This run uses the ASAP7 PDK with modified .lib files. The gates' delay, capacitance and power values were changed, so the results differ from those of the original ASAP7. The other PDK files (.lef, .gds, wire RC) are unchanged.

==> config.mk <==
export PLATFORM = asap7
export DESIGN_NAME = grf_mp
export DESIGN_NICKNAME = d
export VERILOG_FILES = /design/src/rtl/grf_pkg.sv /design/src/rtl/grf_scoreboard.sv /design/src/rtl/grf_mp.sv
export SDC_FILE = /design/constraint.sdc
export NUM_CORES = 2
export LEC_CHECK = 0
export BC_NLDM_LIB_FILES = /design/modified/asap7sc7p5t_AO_RVT_FF_nldm_211120.lib /design/modified/asap7sc7p5t_INVBUF_RVT_FF_nldm_220122.lib /design/modified/asap7sc7p5t_OA_RVT_FF_nldm_211120.lib /design/modified/asap7sc7p5t_SIMPLE_RVT_FF_nldm_211120.lib /design/modified/asap7sc7p5t_SEQ_RVT_FF_nldm_220123.lib
export BUFFER_PORTS_ARGS = -buffer_cell BUFx2_ASAP7_75t_R
export CAP_MARGIN = 20
export CORE_AREA = 1.5 1.5 46.6 46.8
export CORNER = BC
export CTS_CLUSTER_SIZE = 16
export DETAILED_ROUTE_END_ITERATION = 16
export DIE_AREA = 0 0 48.1 48.3
export GPL_TIMING_DRIVEN = 0
export HOLD_SLACK_MARGIN = 12.0
export PLACE_DENSITY = 0.9
export SYNTH_ARGS = -nofsm -noshare
export SYNTH_HDL_FRONTEND = slang
export SYNTH_SLANG_ARGS = --single-unit
export TNS_END_PERCENT = 100
==> constraint.sdc <==
# times in ps, capacitances in fF
create_clock -name clk -period 645 [get_ports clk]
set_input_delay 32.25 -clock clk [delete_from_list [all_inputs] [get_ports clk]]
set_output_delay 32.25 -clock clk [all_outputs]
set_load 0.5 [all_outputs]
==> src/rtl/grf_pkg.sv <==
// Shared defaults for the multi-ported register file and the write-trace format.
// Optional trace output is enabled by defining GRF_TRACE_EN.
`ifndef GRF_PKG_SV
`define GRF_PKG_SV

`define GRF_TRACE_FMT "%d@%h: $%d <= %h"

package grf_pkg;

  localparam int GRF_DATA_W = 32;
  localparam int GRF_ADDR_W = 5;
  localparam int GRF_NUM_RD = 2;
  localparam int GRF_NUM_WR = 2;
  localparam int GRF_PC_W   = 32;

endpackage

`endif

==> src/rtl/grf_scoreboard.sv <==
// Busy-bit scoreboard: reserve sets, write clears, set wins; busy and busy_cnt update on the same edge.
// Latency 1 cycle from reserve/write to visible busy; no backpressure, every request is taken.
module grf_scoreboard
  import grf_pkg::*;
#(
  parameter int ADDR_W = GRF_ADDR_W,
  parameter int NUM_WR = GRF_NUM_WR
) (
  input  logic                     clk,
  input  logic                     reset_n,
  input  logic [NUM_WR-1:0]        wr_en,
  input  logic [NUM_WR*ADDR_W-1:0] wr_addr,
  input  logic                     rsv_en,
  input  logic [ADDR_W-1:0]        rsv_addr,
  output logic [(1<<ADDR_W)-1:0]   busy,
  output logic [ADDR_W:0]          busy_cnt
);

  localparam int DEPTH = 1 << ADDR_W;

  logic [DEPTH-1:0] busy_nxt;
  logic [ADDR_W:0]  cnt_nxt;

  always_comb begin
    busy_nxt = busy;
    for (int j = 0; j < NUM_WR; j++) begin
      if (wr_en[j]) begin
        busy_nxt[wr_addr[j*ADDR_W +: ADDR_W]] = 1'b0;
      end
    end
    // Reserve is applied after the clears: the reserving instruction is the newer producer.
    if (rsv_en) begin
      busy_nxt[rsv_addr] = 1'b1;
    end
    busy_nxt[0] = 1'b0;

    cnt_nxt = '0;
    for (int r = 0; r < DEPTH; r++) begin
      cnt_nxt = cnt_nxt + (ADDR_W+1)'(busy_nxt[r]);
    end
  end

  always_ff @(posedge clk or negedge reset_n) begin
    if (!reset_n) begin
      busy     <= '0;
      busy_cnt <= '0;
    end else begin
      busy     <= busy_nxt;
      busy_cnt <= cnt_nxt;
    end
  end

endmodule

==> src/rtl/grf_mp.sv <==
// Multi-ported register file: NUM_RD combinational read ports with write bypass, NUM_WR prioritised writes, busy scoreboard.
// Reads 0 cycles, writes/busy 1 cycle; no backpressure. Define GRF_TRACE_EN to print committed writes.
module grf_mp
  import grf_pkg::*;
#(
  parameter int DATA_W = GRF_DATA_W,
  parameter int ADDR_W = GRF_ADDR_W,
  parameter int NUM_RD = GRF_NUM_RD,
  parameter int NUM_WR = GRF_NUM_WR
) (
  input  logic                       clk,
  input  logic                       reset_n,
  input  logic [NUM_RD*ADDR_W-1:0]   rd_addr,
  output logic [NUM_RD*DATA_W-1:0]   rd_data,
  output logic [NUM_RD-1:0]          rd_busy,
  input  logic [NUM_WR-1:0]          wr_en,
  input  logic [NUM_WR*ADDR_W-1:0]   wr_addr,
  input  logic [NUM_WR*DATA_W-1:0]   wr_data,
  input  logic [NUM_WR*GRF_PC_W-1:0] wr_pc,
  input  logic                       rsv_en,
  input  logic [ADDR_W-1:0]          rsv_addr,
  output logic [ADDR_W:0]            busy_cnt
);

  localparam int DEPTH = 1 << ADDR_W;

  logic [DATA_W-1:0] regs [DEPTH];
  logic [DEPTH-1:0]  busy;
  logic [NUM_WR-1:0] wr_act;

  // Writes to $0 are dropped here so neither storage nor bypass ever sees them.
  always_comb begin
    for (int j = 0; j < NUM_WR; j++) begin
      wr_act[j] = wr_en[j] && (wr_addr[j*ADDR_W +: ADDR_W] != '0);
    end
  end

  // Ascending port order: the last assignment (highest index) wins on conflicts.
  always_ff @(posedge clk or negedge reset_n) begin
    if (!reset_n) begin
      for (int r = 0; r < DEPTH; r++) begin
        regs[r] <= '0;
      end
    end else begin
      for (int j = 0; j < NUM_WR; j++) begin
        if (wr_act[j]) begin
          regs[wr_addr[j*ADDR_W +: ADDR_W]] <= wr_data[j*DATA_W +: DATA_W];
        end
      end
    end
  end

  always_comb begin
    logic [ADDR_W-1:0] ra;
    logic [DATA_W-1:0] rd;
    rd_data = '0;
    rd_busy = '0;
    for (int k = 0; k < NUM_RD; k++) begin
      ra = rd_addr[k*ADDR_W +: ADDR_W];
      rd = regs[ra];
      for (int j = 0; j < NUM_WR; j++) begin
        if (wr_act[j] && (wr_addr[j*ADDR_W +: ADDR_W] == ra)) begin
          rd = wr_data[j*DATA_W +: DATA_W];
        end
      end
      if (!reset_n || (ra == '0)) begin
        rd = '0;
      end
      rd_data[k*DATA_W +: DATA_W] = rd;
      rd_busy[k] = reset_n && busy[ra];
    end
  end

  grf_scoreboard #(
    .ADDR_W (ADDR_W),
    .NUM_WR (NUM_WR)
  ) u_scoreboard (
    .clk      (clk),
    .reset_n  (reset_n),
    .wr_en    (wr_act),
    .wr_addr  (wr_addr),
    .rsv_en   (rsv_en),
    .rsv_addr (rsv_addr),
    .busy     (busy),
    .busy_cnt (busy_cnt)
  );

`ifdef GRF_TRACE_EN
  logic [NUM_WR-1:0] wr_win;

  always_comb begin
    wr_win = wr_act;
    for (int j = 0; j < NUM_WR; j++) begin
      for (int h = j + 1; h < NUM_WR; h++) begin
        if (wr_act[h] && (wr_addr[h*ADDR_W +: ADDR_W] == wr_addr[j*ADDR_W +: ADDR_W])) begin
          wr_win[j] = 1'b0;
        end
      end
    end
  end

  always @(posedge clk) begin
    if (reset_n) begin
      for (int j = 0; j < NUM_WR; j++) begin
        if (wr_win[j]) begin
          $display(`GRF_TRACE_FMT, $time, wr_pc[j*GRF_PC_W +: GRF_PC_W],
                   wr_addr[j*ADDR_W +: ADDR_W], wr_data[j*DATA_W +: DATA_W]);
        end
      end
    end
  end
`else
  logic unused_pc;
  assign unused_pc = ^wr_pc;
`endif

endmodule

==> asap7_excerpts/config.mk <==
# Some lines of asap7/config.mk
# A value set with ?= is a default, which the design's own settings replace.
export DONT_USE_CELLS          = *x1p*_ASAP7* *xp*_ASAP7*
export DONT_USE_CELLS          += SDF* ICG*
export MIN_ROUTING_LAYER       ?= M2
export MIN_CLK_ROUTING_LAYER   ?= M4
export MAX_ROUTING_LAYER       ?= M7
==> asap7_excerpts/tech.lef <==
# Some lines of asap7/lef/asap7_tech_1x_201209.lef
LAYER M2
  TYPE ROUTING ;
  DIRECTION HORIZONTAL ;
  WIDTH 0.018 ;
  PITCH 0.045 0.036 ;
END M2
LAYER M3
  TYPE ROUTING ;
  DIRECTION VERTICAL ;
  PITCH 0.036 ;
  WIDTH 0.018 ;
END M3
LAYER M4
  TYPE ROUTING ;
  DIRECTION HORIZONTAL ;
  PITCH 0.048 ;
  WIDTH 0.024 ;
END M4
LAYER M5
  TYPE ROUTING ;
  DIRECTION VERTICAL ;
  PITCH 0.048 ;
  WIDTH 0.024 ;
END M5
LAYER M6
  TYPE ROUTING ;
  DIRECTION HORIZONTAL ;
  PITCH 0.064 ;
  WIDTH 0.032 ;
END M6
LAYER M7
  TYPE ROUTING ;
  DIRECTION VERTICAL ;
  PITCH 0.064 ;
  WIDTH 0.032 ;
  TYPE ROUTING ;
  DIRECTION VERTICAL ;
END M7
# Some lines of asap7/lef/asap7sc7p5t_28_R_1x_220121a.lef
SITE asap7sc7p5t
  CLASS CORE ;
  SIZE 0.054 BY 0.270 ;
END asap7sc7p5t
==> asap7_excerpts/setRC.tcl <==
# Some lines of asap7/setRC.tcl
# kohm/um and fF/um, for estimates until the routed wires are extracted.
set_layer_rc -layer M2 -resistance 4.62311E-02 -capacitance 1.84542E-01
set_layer_rc -layer M3 -resistance 3.63251E-02 -capacitance 1.53955E-01
set_layer_rc -layer M4 -resistance 2.03083E-02 -capacitance 1.89434E-01
set_layer_rc -layer M5 -resistance 1.93005E-02 -capacitance 1.71593E-01
set_layer_rc -layer M6 -resistance 1.18619E-02 -capacitance 1.76146E-01
set_layer_rc -layer M7 -resistance 1.25311E-02 -capacitance 1.47030E-01
set_wire_rc -signal -resistance 3.23151E-02 -capacitance 1.73323E-01
set_wire_rc -clock -resistance 5.13971E-02 -capacitance 1.44549E-01
==> asap7_excerpts/modified/cells.lib <==
/* Modified .lib (not the original ASAP7 values) */
/* An excerpt, not the whole library; the values are the modified ones that the flow read. Cells:
   for some kinds of gate, the type with the most instances after synthesis. Some cells of the worst
   setup path after layout are included. Some of that path's arcs have their delay table, with only
   the index points near the path's slews and loads. Of an arc's conditions, only those that set its
   delay on the path are kept. The other tables are samples, cut to their first index points. Units
   and nominal conditions, the same in each file, are given once. Everything else is left out. */
/* /design/modified/asap7sc7p5t_AO_RVT_FF_nldm_211120.lib (modified) */
library (asap7sc7p5t_AO_RVT_FF_nldm_211120) {
  delay_model : table_lookup;
  capacitive_load_unit (1,ff);
  leakage_power_unit : "1pW";
  time_unit : "1ps";
  voltage_unit : "1V";
  nom_voltage : 0.77;
  lu_table_template (delay_template_7x7_x1) {
    variable_1 : input_net_transition;
    variable_2 : total_output_net_capacitance;
  }
  power_lut_template (power_template_7x7_x1) {
    variable_1 : input_transition_time;
    variable_2 : total_output_net_capacitance;
  }
  cell (AO221x1_ASAP7_75t_R) {
    area : 0.1458;
    leakage_power () {
      value : 72.1997;
    }
    pin (Y) {
      direction : output;
      function : "(A1 * A2) + (B1 * B2) + (C)";
      internal_power () {
        related_pin : "C";
        when : "(!A1 * !A2 * !B1 * !B2)";
        rise_power (power_template_7x7_x1) {
          index_1 ("5, 10, 20");
          index_2 ("0.72, 1.44");
          values ( \
            "0.123873, 0.128835", \
            "0.120239, 0.124969", \
            "0.116455, 0.118567" \
          );
        }
      }
    }
    pin (A1) {
      direction : input;
      capacitance : 0.765621;
      rise_capacitance : 0.754645;
      fall_capacitance : 0.765621;
    }
    pin (A2) {
      direction : input;
      capacitance : 0.71571;
      rise_capacitance : 0.711557;
      fall_capacitance : 0.71571;
    }
    pin (B1) {
      direction : input;
      capacitance : 0.832835;
      rise_capacitance : 0.832815;
      fall_capacitance : 0.832835;
    }
    pin (B2) {
      direction : input;
      capacitance : 0.784876;
      rise_capacitance : 0.784876;
      fall_capacitance : 0.777466;
    }
    pin (C) {
      direction : input;
      capacitance : 0.780242;
      rise_capacitance : 0.768964;
      fall_capacitance : 0.780242;
    }
  }
  cell (AO32x1_ASAP7_75t_R) {
    area : 0.11664;
    pin (Y) {
      direction : output;
      function : "(A1 * A2 * A3) + (B1 * B2)";
      timing () {
        related_pin : "A2";
        timing_sense : positive_unate;
        timing_type : combinational;
        when : "(A1 * A3 * B1 * !B2)";
        cell_fall (delay_template_7x7_x1) {
          index_1 ("40, 80");
          index_2 ("2.88, 5.76");
          values ( \
            "31.2013, 37.7942", \
            "37.0147, 43.7197" \
          );
        }
      }
    }
    pin (A1) {
      direction : input;
      capacitance : 0.811662;
      rise_capacitance : 0.804508;
      fall_capacitance : 0.811662;
    }
    pin (A2) {
      direction : input;
      capacitance : 0.685816;
      rise_capacitance : 0.685816;
      fall_capacitance : 0.680926;
    }
    pin (A3) {
      direction : input;
      capacitance : 0.755474;
      rise_capacitance : 0.755474;
      fall_capacitance : 0.750195;
    }
    pin (B1) {
      direction : input;
      capacitance : 0.709427;
      rise_capacitance : 0.708332;
      fall_capacitance : 0.709427;
    }
    pin (B2) {
      direction : input;
      capacitance : 0.64691;
      rise_capacitance : 0.64691;
      fall_capacitance : 0.639414;
    }
  }
}
/* /design/modified/asap7sc7p5t_INVBUF_RVT_FF_nldm_220122.lib (modified) */
library (asap7sc7p5t_INVBUF_RVT_FF_nldm_211120) {
  lu_table_template (delay_template_7x7_x1) {
    variable_1 : input_net_transition;
    variable_2 : total_output_net_capacitance;
  }
  cell (BUFx2_ASAP7_75t_R) {
    area : 0.0729;
    leakage_power () {
      value : 95.6765;
    }
    pin (Y) {
      direction : output;
      function : "A";
      timing () {
        related_pin : "A";
        timing_sense : positive_unate;
        timing_type : combinational;
        cell_rise (delay_template_7x7_x1) {
          index_1 ("5, 10, 20, 40");
          index_2 ("5.76, 11.52, 23.04");
          values ( \
            "21.1716, 29.7076, 46.488", \
            "22.8641, 31.3985, 48.1743", \
            "25.8427, 34.376, 51.1636", \
            "30.0198, 38.6344, 55.4294" \
          );
        }
      }
    }
    pin (A) {
      direction : input;
      capacitance : 0.68091;
      rise_capacitance : 0.68091;
      fall_capacitance : 0.680513;
    }
  }
  cell (INVx1_ASAP7_75t_R) {
    area : 0.04374;
    leakage_power () {
      value : 31.3116;
    }
    pin (Y) {
      direction : output;
      function : "!A";
      timing () {
        related_pin : "A";
        timing_sense : negative_unate;
        timing_type : combinational;
        cell_fall (delay_template_7x7_x1) {
          index_1 ("10, 20, 40, 80");
          index_2 ("1.44, 2.88");
          values ( \
            "8.01608, 11.4834", \
            "10.2618, 14.5025", \
            "13.1469, 18.8812", \
            "16.6902, 24.2612" \
          );
        }
      }
    }
    pin (A) {
      direction : input;
      capacitance : 0.984551;
      rise_capacitance : 0.984496;
      fall_capacitance : 0.984551;
    }
  }
}
/* /design/modified/asap7sc7p5t_OA_RVT_FF_nldm_211120.lib (modified) */
library (asap7sc7p5t_OA_RVT_FF_nldm_211120) {
  lu_table_template (delay_template_7x7_x1) {
    variable_1 : input_net_transition;
    variable_2 : total_output_net_capacitance;
  }
  power_lut_template (power_template_7x7_x1) {
    variable_1 : input_transition_time;
    variable_2 : total_output_net_capacitance;
  }
  cell (OA21x2_ASAP7_75t_R) {
    area : 0.10206;
    leakage_power () {
      value : 104.186;
    }
    pin (Y) {
      direction : output;
      function : "(A1 * B) + (A2 * B)";
      timing () {
        related_pin : "A1";
        timing_sense : positive_unate;
        timing_type : combinational;
        cell_rise (delay_template_7x7_x1) {
          index_1 ("5, 10");
          index_2 ("1.44, 2.88, 5.76");
          values ( \
            "12.6241, 14.6666, 18.1654", \
            "13.8037, 15.8467, 19.3427" \
          );
        }
      }
      internal_power () {
        related_pin : "B";
        when : "(!A1 * A2)";
        rise_power (power_template_7x7_x1) {
          index_1 ("5, 10");
          index_2 ("1.44, 2.88");
          values ( \
            "0.329439, 0.344685", \
            "0.320487, 0.334721" \
          );
        }
      }
    }
    pin (A1) {
      direction : input;
      capacitance : 0.915168;
      rise_capacitance : 0.902978;
      fall_capacitance : 0.915168;
    }
    pin (A2) {
      direction : input;
      capacitance : 0.959765;
      rise_capacitance : 0.959765;
      fall_capacitance : 0.959663;
    }
    pin (B) {
      direction : input;
      capacitance : 0.941755;
      rise_capacitance : 0.941755;
      fall_capacitance : 0.931293;
    }
  }
}
/* /design/modified/asap7sc7p5t_SIMPLE_RVT_FF_nldm_211120.lib (modified) */
library (asap7sc7p5t_SIMPLE_RVT_FF_nldm_250407) {
  lu_table_template (delay_template_7x7) {
    variable_1 : input_net_transition;
    variable_2 : total_output_net_capacitance;
  }
  cell (AND2x2_ASAP7_75t_R) {
    area : 0.08748;
    cell_leakage_power : 104.184;
    leakage_power () {
      value : 104.184;
    }
    pin (Y) {
      direction : output;
      function : "(A * B)";
      timing () {
        related_pin : "A";
        timing_sense : positive_unate;
        timing_type : combinational;
        cell_rise (delay_template_7x7) {
          index_1 ("10, 20");
          index_2 ("1.44, 2.88");
          values ( \
            "20.9553, 24.3158", \
            "23.2954, 26.6736" \
          );
        }
      }
    }
    pin (A) {
      direction : input;
      capacitance : 0.712564;
      rise_capacitance : 0.712564;
      fall_capacitance : 0.698337;
    }
    pin (B) {
      direction : input;
      capacitance : 0.727034;
      rise_capacitance : 0.725935;
      fall_capacitance : 0.727034;
    }
  }
  cell (FAx1_ASAP7_75t_R) {
    area : 0.20412;
    cell_leakage_power : 109.073;
    leakage_power () {
      value : 109.073;
    }
    pin (CON) {
      direction : output;
      function : "(!A * !B) + (!A * !CI) + (!B * !CI)";
    }
    pin (SN) {
      direction : output;
      function : "(A * B * !CI) + (A * !B * CI) + (!A * B * CI) + (!A * !B * !CI)";
      timing () {
        related_pin : "CON";
        timing_sense : negative_unate;
        timing_type : combinational_fall;
        when : "(A * B * !CI)";
        cell_fall (delay_template_7x7) {
          index_1 ("40, 80");
          index_2 ("0.72, 1.44");
          values ( \
            "13.5519, 17.4776", \
            "16.8738, 22.0828" \
          );
        }
      }
    }
    pin (A) {
      direction : input;
      capacitance : 2.16588;
      rise_capacitance : 2.16588;
      fall_capacitance : 2.16388;
    }
    pin (B) {
      direction : input;
      capacitance : 2.3765;
      rise_capacitance : 2.37303;
      fall_capacitance : 2.3765;
    }
    pin (CI) {
      direction : input;
      capacitance : 1.75037;
      rise_capacitance : 1.74798;
      fall_capacitance : 1.75037;
    }
  }
  cell (NAND2x1_ASAP7_75t_R) {
    area : 0.08748;
    cell_leakage_power : 62.7996;
    leakage_power () {
      value : 62.7996;
    }
    pin (Y) {
      direction : output;
      function : "(!A) + (!B)";
      timing () {
        related_pin : "B";
        timing_sense : negative_unate;
        timing_type : combinational;
        cell_fall (delay_template_7x7) {
          index_1 ("40, 80, 160");
          index_2 ("2.88, 5.76, 11.52");
          values ( \
            "17.5644, 25.6223, 38.1742", \
            "21.7822, 32.5608, 48.9113", \
            "26.2732, 40.6966, 62.5047" \
          );
        }
      }
    }
    pin (A) {
      direction : input;
      capacitance : 1.33794;
      rise_capacitance : 1.33794;
      fall_capacitance : 1.29618;
    }
    pin (B) {
      direction : input;
      capacitance : 1.33988;
      rise_capacitance : 1.33789;
      fall_capacitance : 1.33988;
    }
  }
  cell (NOR2x1_ASAP7_75t_R) {
    area : 0.08748;
    cell_leakage_power : 44.038;
    leakage_power () {
      value : 44.038;
    }
    pin (Y) {
      direction : output;
      function : "(!A * !B)";
      timing () {
        related_pin : "A";
        timing_sense : negative_unate;
        timing_type : combinational;
        cell_rise (delay_template_7x7) {
          index_1 ("5, 10");
          index_2 ("0.72, 1.44");
          values ( \
            "7.68816, 9.82867", \
            "9.06912, 11.278" \
          );
        }
      }
    }
    pin (A) {
      direction : input;
      capacitance : 1.23107;
      rise_capacitance : 1.18961;
      fall_capacitance : 1.23107;
    }
    pin (B) {
      direction : input;
      capacitance : 1.24773;
      rise_capacitance : 1.24773;
      fall_capacitance : 1.24552;
    }
  }
  cell (OR3x1_ASAP7_75t_R) {
    area : 0.08748;
    cell_leakage_power : 77.9032;
    leakage_power () {
      value : 77.9032;
    }
    pin (Y) {
      direction : output;
      function : "(A) + (B) + (C)";
      timing () {
        related_pin : "A";
        timing_sense : positive_unate;
        timing_type : combinational;
        cell_rise (delay_template_7x7) {
          index_1 ("5, 10, 20");
          index_2 ("0.72, 1.44");
          values ( \
            "11.9826, 14.4793", \
            "13.6706, 16.1705", \
            "15.9763, 18.5122" \
          );
        }
      }
    }
    pin (A) {
      direction : input;
      capacitance : 0.777897;
      rise_capacitance : 0.777897;
      fall_capacitance : 0.776436;
    }
    pin (B) {
      direction : input;
      capacitance : 0.729693;
      rise_capacitance : 0.715737;
      fall_capacitance : 0.729693;
    }
    pin (C) {
      direction : input;
      capacitance : 0.769059;
      rise_capacitance : 0.753464;
      fall_capacitance : 0.769059;
    }
  }
  cell (TIEHIx1_ASAP7_75t_R) {
    area : 0.04374;
    cell_leakage_power : 0.873494;
    leakage_power () {
      value : 0.873494;
    }
    pin (H) {
      direction : output;
      function : "1";
    }
  }
  cell (XNOR2x2_ASAP7_75t_R) {
    area : 0.16038;
    cell_leakage_power : 129.667;
    leakage_power () {
      value : 129.667;
    }
    pin (Y) {
      direction : output;
      function : "(A * B) + (!A * !B)";
      timing () {
        related_pin : "B";
        timing_sense : negative_unate;
        timing_type : combinational;
        when : "!A";
        cell_fall (delay_template_7x7) {
          index_1 ("20, 40, 80");
          index_2 ("1.44, 2.88");
          values ( \
            "25.7335, 28.143", \
            "28.1914, 30.5788", \
            "31.632, 34.0014" \
          );
        }
      }
    }
    pin (A) {
      direction : input;
      capacitance : 1.08224;
      rise_capacitance : 1.07583;
      fall_capacitance : 1.08224;
    }
    pin (B) {
      direction : input;
      capacitance : 1.01434;
      rise_capacitance : 1.01434;
      fall_capacitance : 0.918217;
    }
  }
}
/* /design/modified/asap7sc7p5t_SEQ_RVT_FF_nldm_220123.lib (modified) */
library (asap7sc7p5t_SEQ_RVT_FF_nldm_220123) {
  lu_table_template (delay_template_7x7) {
    variable_1 : input_net_transition;
    variable_2 : total_output_net_capacitance;
  }
  power_lut_template (passive_power_template_7x1) {
    variable_1 : input_transition_time;
  }
  cell (DFFASRHQNx1_ASAP7_75t_R) {
    area : 0.37908;
    leakage_power () {
      value : 171.604;
    }
    pin (QN) {
      direction : output;
      function : "IQN";
      timing () {
        related_pin : "CLK";
        timing_sense : non_unate;
        timing_type : rising_edge;
        cell_rise (delay_template_7x7) {
          index_1 ("5, 10");
          index_2 ("0.72, 1.44, 2.88");
          values ( \
            "38.4217, 42.0948, 48.1576", \
            "39.9974, 43.681, 49.7467" \
          );
        }
      }
    }
    pin (CLK) {
      direction : input;
      capacitance : 0.62894;
      rise_capacitance : 0.62894;
      fall_capacitance : 0.628698;
      internal_power () {
        when : "(!D * !RESETN * !SETN * !QN)";
        rise_power (passive_power_template_7x1) {
          index_1 ("5, 10");
          values ( \
            "0.50175, 0.49449" \
          );
        }
      }
    }
    pin (D) {
      direction : input;
      capacitance : 0.779286;
      rise_capacitance : 0.779286;
      fall_capacitance : 0.775639;
    }
    pin (RESETN) {
      direction : input;
      capacitance : 1.00364;
      rise_capacitance : 1.00364;
      fall_capacitance : 1.00038;
    }
    pin (SETN) {
      direction : input;
      capacitance : 1.45558;
      rise_capacitance : 1.45264;
      fall_capacitance : 1.45558;
    }
    ff (IQN,IQNN) {
      clear : "!SETN";
      clocked_on : "CLK";
      next_state : "!D";
      preset : "!RESETN";
    }
  }
}
Results with the modified .lib:
# Cells and area after synthesis, for the excerpt's cell types

Instances and area:

| library cell     | number | area of all instances (um2) |
|---|---|---|
| DFFASRHQNx1      | 1028   | 389.694 |
| BUFx2            | 1017   | 74.139 |
| AO221x1          | 991    | 144.488 |
| OA21x2           | 967    | 98.692 |
| NOR2x1           | 886    | 77.507 |
| NAND2x1          | 749    | 65.523 |
| INVx1            | 557    | 24.363 |
| AND2x2           | 374    | 32.718 |
| OR3x1            | 189    | 16.534 |
| AO32x1           | 159    | 18.546 |
| XNOR2x2          | 25     | 4.010 |
| FAx1             | 24     | 4.899 |
| TIEHIx1          | 1      | 0.044 |
| other types (27) | 1861   | 201.306 |
| all cells        | 8828   | 1152.462 |

# Worst setup path after layout, arc by arc

Extracted parasitics: loads include the wires, and delays are computed at the effective capacitance, not at the whole load.

Path kind: input -> register
Arrival at the input port: 32.2 ps

Arc by arc:

| library cell | pins      | edges        | wire delay to the input (ps) | slew at the input (ps) | load (fF) | arc delay (ps) | output arrival (ps) |
|---|---|---|---|---|---|---|---|
| BUFx2        | A -> Y    | rise -> rise | 0.1                          | 0.2                    | 10.13     | 23.1           | 55.4 |
| AND3x1       | A -> Y    | rise -> rise | 4.6                          | 42.0                   | 0.70      | 31.4           | 91.4 |
| BUFx2        | A -> Y    | rise -> rise | 0.0                          | 12.7                   | 18.33     | 38.7           | 130.1 |
| BUFx3        | A -> Y    | rise -> rise | 9.1                          | 72.9                   | 21.25     | 41.3           | 180.4 |
| NAND2x1      | B -> Y    | rise -> fall | 8.1                          | 60.7                   | 10.28     | 38.8           | 227.3 |
| AO32x1       | A2 -> Y   | fall -> fall | 0.6                          | 64.1                   | 3.28      | 35.4           | 263.3 |
| FAx1         | CI -> CON | fall -> rise | 0.5                          | 20.1                   | 3.63      | 32.6           | 296.3 |
| FAx1         | CON -> SN | rise -> fall | 0.0                          | 55.7                   | 1.14      | 17.4           | 313.8 |
| INVx1        | A -> Y    | fall -> rise | 0.1                          | 26.6                   | 5.34      | 24.2           | 338.1 |
| FAx1         | A -> SN   | rise -> fall | 1.9                          | 39.0                   | 1.12      | 38.6           | 378.6 |
| INVx1        | A -> Y    | fall -> rise | 0.1                          | 28.1                   | 1.88      | 14.7           | 393.4 |
| FAx1         | CI -> CON | rise -> fall | 0.2                          | 18.7                   | 2.03      | 20.1           | 413.7 |
| FAx1         | CON -> SN | fall -> rise | 0.0                          | 33.2                   | 1.06      | 16.9           | 430.6 |
| INVx1        | A -> Y    | rise -> fall | 0.1                          | 32.1                   | 2.30      | 15.0           | 445.6 |
| FAx1         | A -> SN   | fall -> fall | 0.2                          | 19.3                   | 1.02      | 33.4           | 479.2 |
| INVx1        | A -> Y    | fall -> rise | 0.1                          | 24.7                   | 2.31      | 15.5           | 494.8 |
| FAx1         | A -> SN   | rise -> fall | 0.2                          | 20.1                   | 1.28      | 36.7           | 531.7 |
| INVx1        | A -> Y    | fall -> rise | 0.1                          | 29.2                   | 2.54      | 17.4           | 549.2 |
| FAx1         | B -> SN   | rise -> fall | 0.2                          | 22.5                   | 2.22      | 48.7           | 598.1 |
| INVx1        | A -> Y    | fall -> rise | 0.2                          | 46.8                   | 1.13      | 14.7           | 613.0 |
| AND2x2       | A -> Y    | rise -> rise | 0.1                          | 17.6                   | 2.44      | 25.0           | 638.1 |
| FAx1         | A -> CON  | rise -> fall | 0.2                          | 15.5                   | 2.90      | 22.0           | 660.3 |
| FAx1         | CI -> CON | fall -> rise | 0.2                          | 36.2                   | 1.10      | 24.0           | 684.4 |
| XNOR2x2      | B -> Y    | rise -> fall | 0.1                          | 33.2                   | 1.26      | 27.0           | 711.5 |
| XNOR2x2      | A -> Y    | fall -> rise | 0.1                          | 8.3                    | 2.15      | 20.9           | 732.5 |

Data arrival time: 733.0 ps
Data required time: 724.9 ps
Slack: -8.1 ps

Results with the modified .lib:
==> flow_summary.ini <==
[critical_path]
crit_family = adder cells
worstRegToRegCells = 19
path_buf_inv = 9
reg2reg_slack_ps = 52
cp_slowest_cell = FAx1
critical_path.most_common_cell = FAx1
worstSetupStartpointType = input pin
cp.arrival_ps = 733
worstReg2RegStart = u_scoreboard.busy[15]
cp_data_required_time_ps = 725
slowest_delay_ps = 50
worstSetupPathType = input pin to register
crit_chain = BUFx2, AND3x1, BUFx2, BUFx3, NAND2x1, AO32x1, FAx1, INVx1, FAx1, INVx1, FAx1, INVx1, FAx1, INVx1, FAx1, INVx1, FAx1, INVx1, AND2x2, FAx1, FAx1, XNOR2x2, XNOR2x2
reg2reg_to = u_scoreboard.busy_cnt[3]
worst-path-max-fanout = 10
cp-end-kind = register

[timing]
hold_viol_final = 0
fin_crit_sh = 1.01
tightest_slew_ps = 314
finalCriticalPeriod_ps = 653
setup_viol = 1
hold_slack_ps = 18.1
skew_ps = 5.19
setup_ws_ps = -8.09
tns_ps = -8.09
maxSlewHeadroom = 0.0199
slew_viol_final = 0
timing.fmax_ghz = 1.53

[drt]
via_count = 124000
drc = 0
dr.pass1.iters = 11
final_antenna_net_count = 0
routed-wl-m3_um = 21600
drt-vias-per-instance = 11.6
drt_iter0_drc = 7981
wl_per_cell_um = 5.55
maxUsedRoutingLayer = M7
m2Wirelength_um = 10100
m4_length_um = 16200
drt-total-wl_um = 59500

[finish]
nets = 10500
antenna_cells = 0
layout_common_cells = BUFx2, DFFASRHQNx1, TIEHIx1, AO221x1, OA21x2
fin_util = 0.627
final_common_cell = BUFx2
fin_cells = 10700
area_growth_pct = 10.6
layout-drive-gt1-share = 0.368
nFillCells = 9265

[global_routing]
grt_max_degree = 96
grt-ovfl-total = 0
grt_pass1_vias = 97900
grt_pass1_wl_um = 76000
grtUsageTotal = 0.289

[flow_run]
maxCapViolations = 0

[worst_hold_path]
holdPathEnd = regs[981]
hold_path_class = input pin to register
hold_start = wr_data[21]
holdPathStages = 5

[die]
pin_count = 230
rows = 167
die_height_um = 48.3
core_mm2 = 0.00203
die_area_mm2 = 0.00232
initial_core_util = 0.568
die_w_um = 48.1

[synth]
synth_top_flop_cell = DFFASRHQNx1
synthAdderAreaFrac = 0.00448
yosys_register_bits = 1028
synth_area_mm2 = 0.00115
async_flop_share = 1.00
synthTopCellsByArea = DFFASRHQNx1, AO221x1, OA21x2
synth_top_area_frac = 0.338
synth_comb_area_leader = compound AO/OA/AOI/OAI gates
yosysWarnings = 1
synth.avg_cell_area_um2 = 0.131
synth.distinct_cells = 40
synth-compound-area-share = 0.370
netlist_instances = 8828
yosys.area_share.simple = 0.187
synth_xor_area_frac = 0.00376
yosys.area.top_type = DFFASRHQNx1
yosysSeqAreaShare = 0.338

[clock_network]
clk_latency_ps = 100
clk_path_buf_depth = 3
numClockSinks = 1028
clock-root-buffer = BUFx16f
cts_buffers = 74
clkSlewWorstSetupHoldPaths_ps = 16
htreeDepth = 3
cts_tree = done

[placed_design]
port_buffers = 148
hpwlAfterDp_um = 44300
dp.cells = 10400
pre_cts_ws_ps = -103
gp_congestion = 0.951

[status]
status = finished with violations
violations = setup timing

[pwr]
max-vdd-ir-drop_uv = 13300
p_per_area_mw_per_mm2 = 12400
p_leak_nw = 631
worst max path at each step:
| stage | startpoint | end | slack [ps] | cells past startpoint |
|---|---|---|---|---|
| after floorplan | wr_addr[7] | u_scoreboard.busy_cnt[3] | 0.05 | 24 |
| after global placement | reset_n | rd_busy[0] | -1802 | 3 |
| after detailed placement | wr_en[0] | u_scoreboard.busy_cnt[3] | -103 | 25 |
| after CTS | wr_en[0] | u_scoreboard.busy_cnt[3] | 3 | 25 |
| after global routing | wr_addr[4] | u_scoreboard.busy_cnt[3] | -14 | 25 |
| final | wr_addr[6] | u_scoreboard.busy_cnt[3] | -8 | 23 |
registers in the layout, summed over array words and instances, names as in the netlist:
register,count
u_scoreboard.busy,31
u_scoreboard.busy_cnt,5
regs,992
cell usage after synthesis (4+ instances only):
cell type    number
AND2x2          374
AND2x4            4
AND3x1          157
AO21x1          484
AO21x2           60
AO221x1         991
AO32x1          159
AOI21x1          37
AOI221x1         61
AOI22x1          69
BUFx2          1017
BUFx3           116
BUFx4f           10
BUFx6f           12
DFFASRHQNx1    1028
FAx1             24
INVx1           557
NAND2x1         749
NOR2x1          886
OA211x2         735
OA21x2          967
OAI21x1          23
OR2x2             6
OR3x1           189
OR4x1            65
XNOR2x2          25
cells by family (layout without fill, tap and decap cells):
family	count (synthesis)	after routing
AOI/OAI and AO/OA	3590	3590
and+or+nand+nor	2441	2441
buffers and inverters	1714	2160
DFF	1028	1028
xor gates and xnor gates	27	27
adders and majority gates	26	26
other	2	1029
what timing repair did:
action                                  in CTS  in global routing
endpoints found under the hold margin     1079                  0
endpoints found under the setup margin       0                  4
setup buffers                                0                  6
hold buffers                               204                  0
worst register-to-register path, stage by stage, from the launching register on:
cell         delay [ps]
DFFASRHQNx1          57
INVx1                11
AO32x1               27
FAx1                 66
INVx1                24
FAx1                 38
INVx1                17
FAx1                 34
INVx1                15
FAx1                 34
INVx1                16
FAx1                 37
INVx1                18
FAx1                 49
INVx1                15
AND2x2               25
FAx1                 22
FAx1                 24
XNOR2x2              27
XNOR2x2              21
where the power goes:
part	internal, mW	total (mW)	leakage [nW]	switching (mW)
Clock	2.44	3.56	38.2	1.12
Combinational	3.58	6.59	481	3.01
Sequential	4.79	5.71	112	0.921
layout make-up:
type	count	area [µm²]	area share
sequential	1028	390	0.306
inverter	559	24.5	0.0192
buffer	1150	87.0	0.0683
clock inverter	2	0.496	0.000389
multi-input combinational	6084	651	0.511
tap	418	12.2	0.00957
tie	1029	45.0	0.0353
timing repair buffer	371	31.0	0.0243
clock buffer	78	33.1	0.0260
routing by layer:
layer | up-vias | track usage
M7 | - | 0.0128
M6 | 337 | 0.0585
M5 | 2451 | 0.207
M4 | 7357 | 0.284
M3 | 22200 | 0.464
M2 | 58000 | 0.467
M1 | 34000 | -
through the flow:
stage,instance area [µm²],power [mW]
6_report,1270,15.9
5_1_grt,1270,15.8
4_1_cts,1270,15.4
3_5_place_dp,1230,11.9
3_3_place_gp,1220,12.2
2_1_floorplan,1200,11.0
Note: power is estimated with default switching activity, not from simulation.
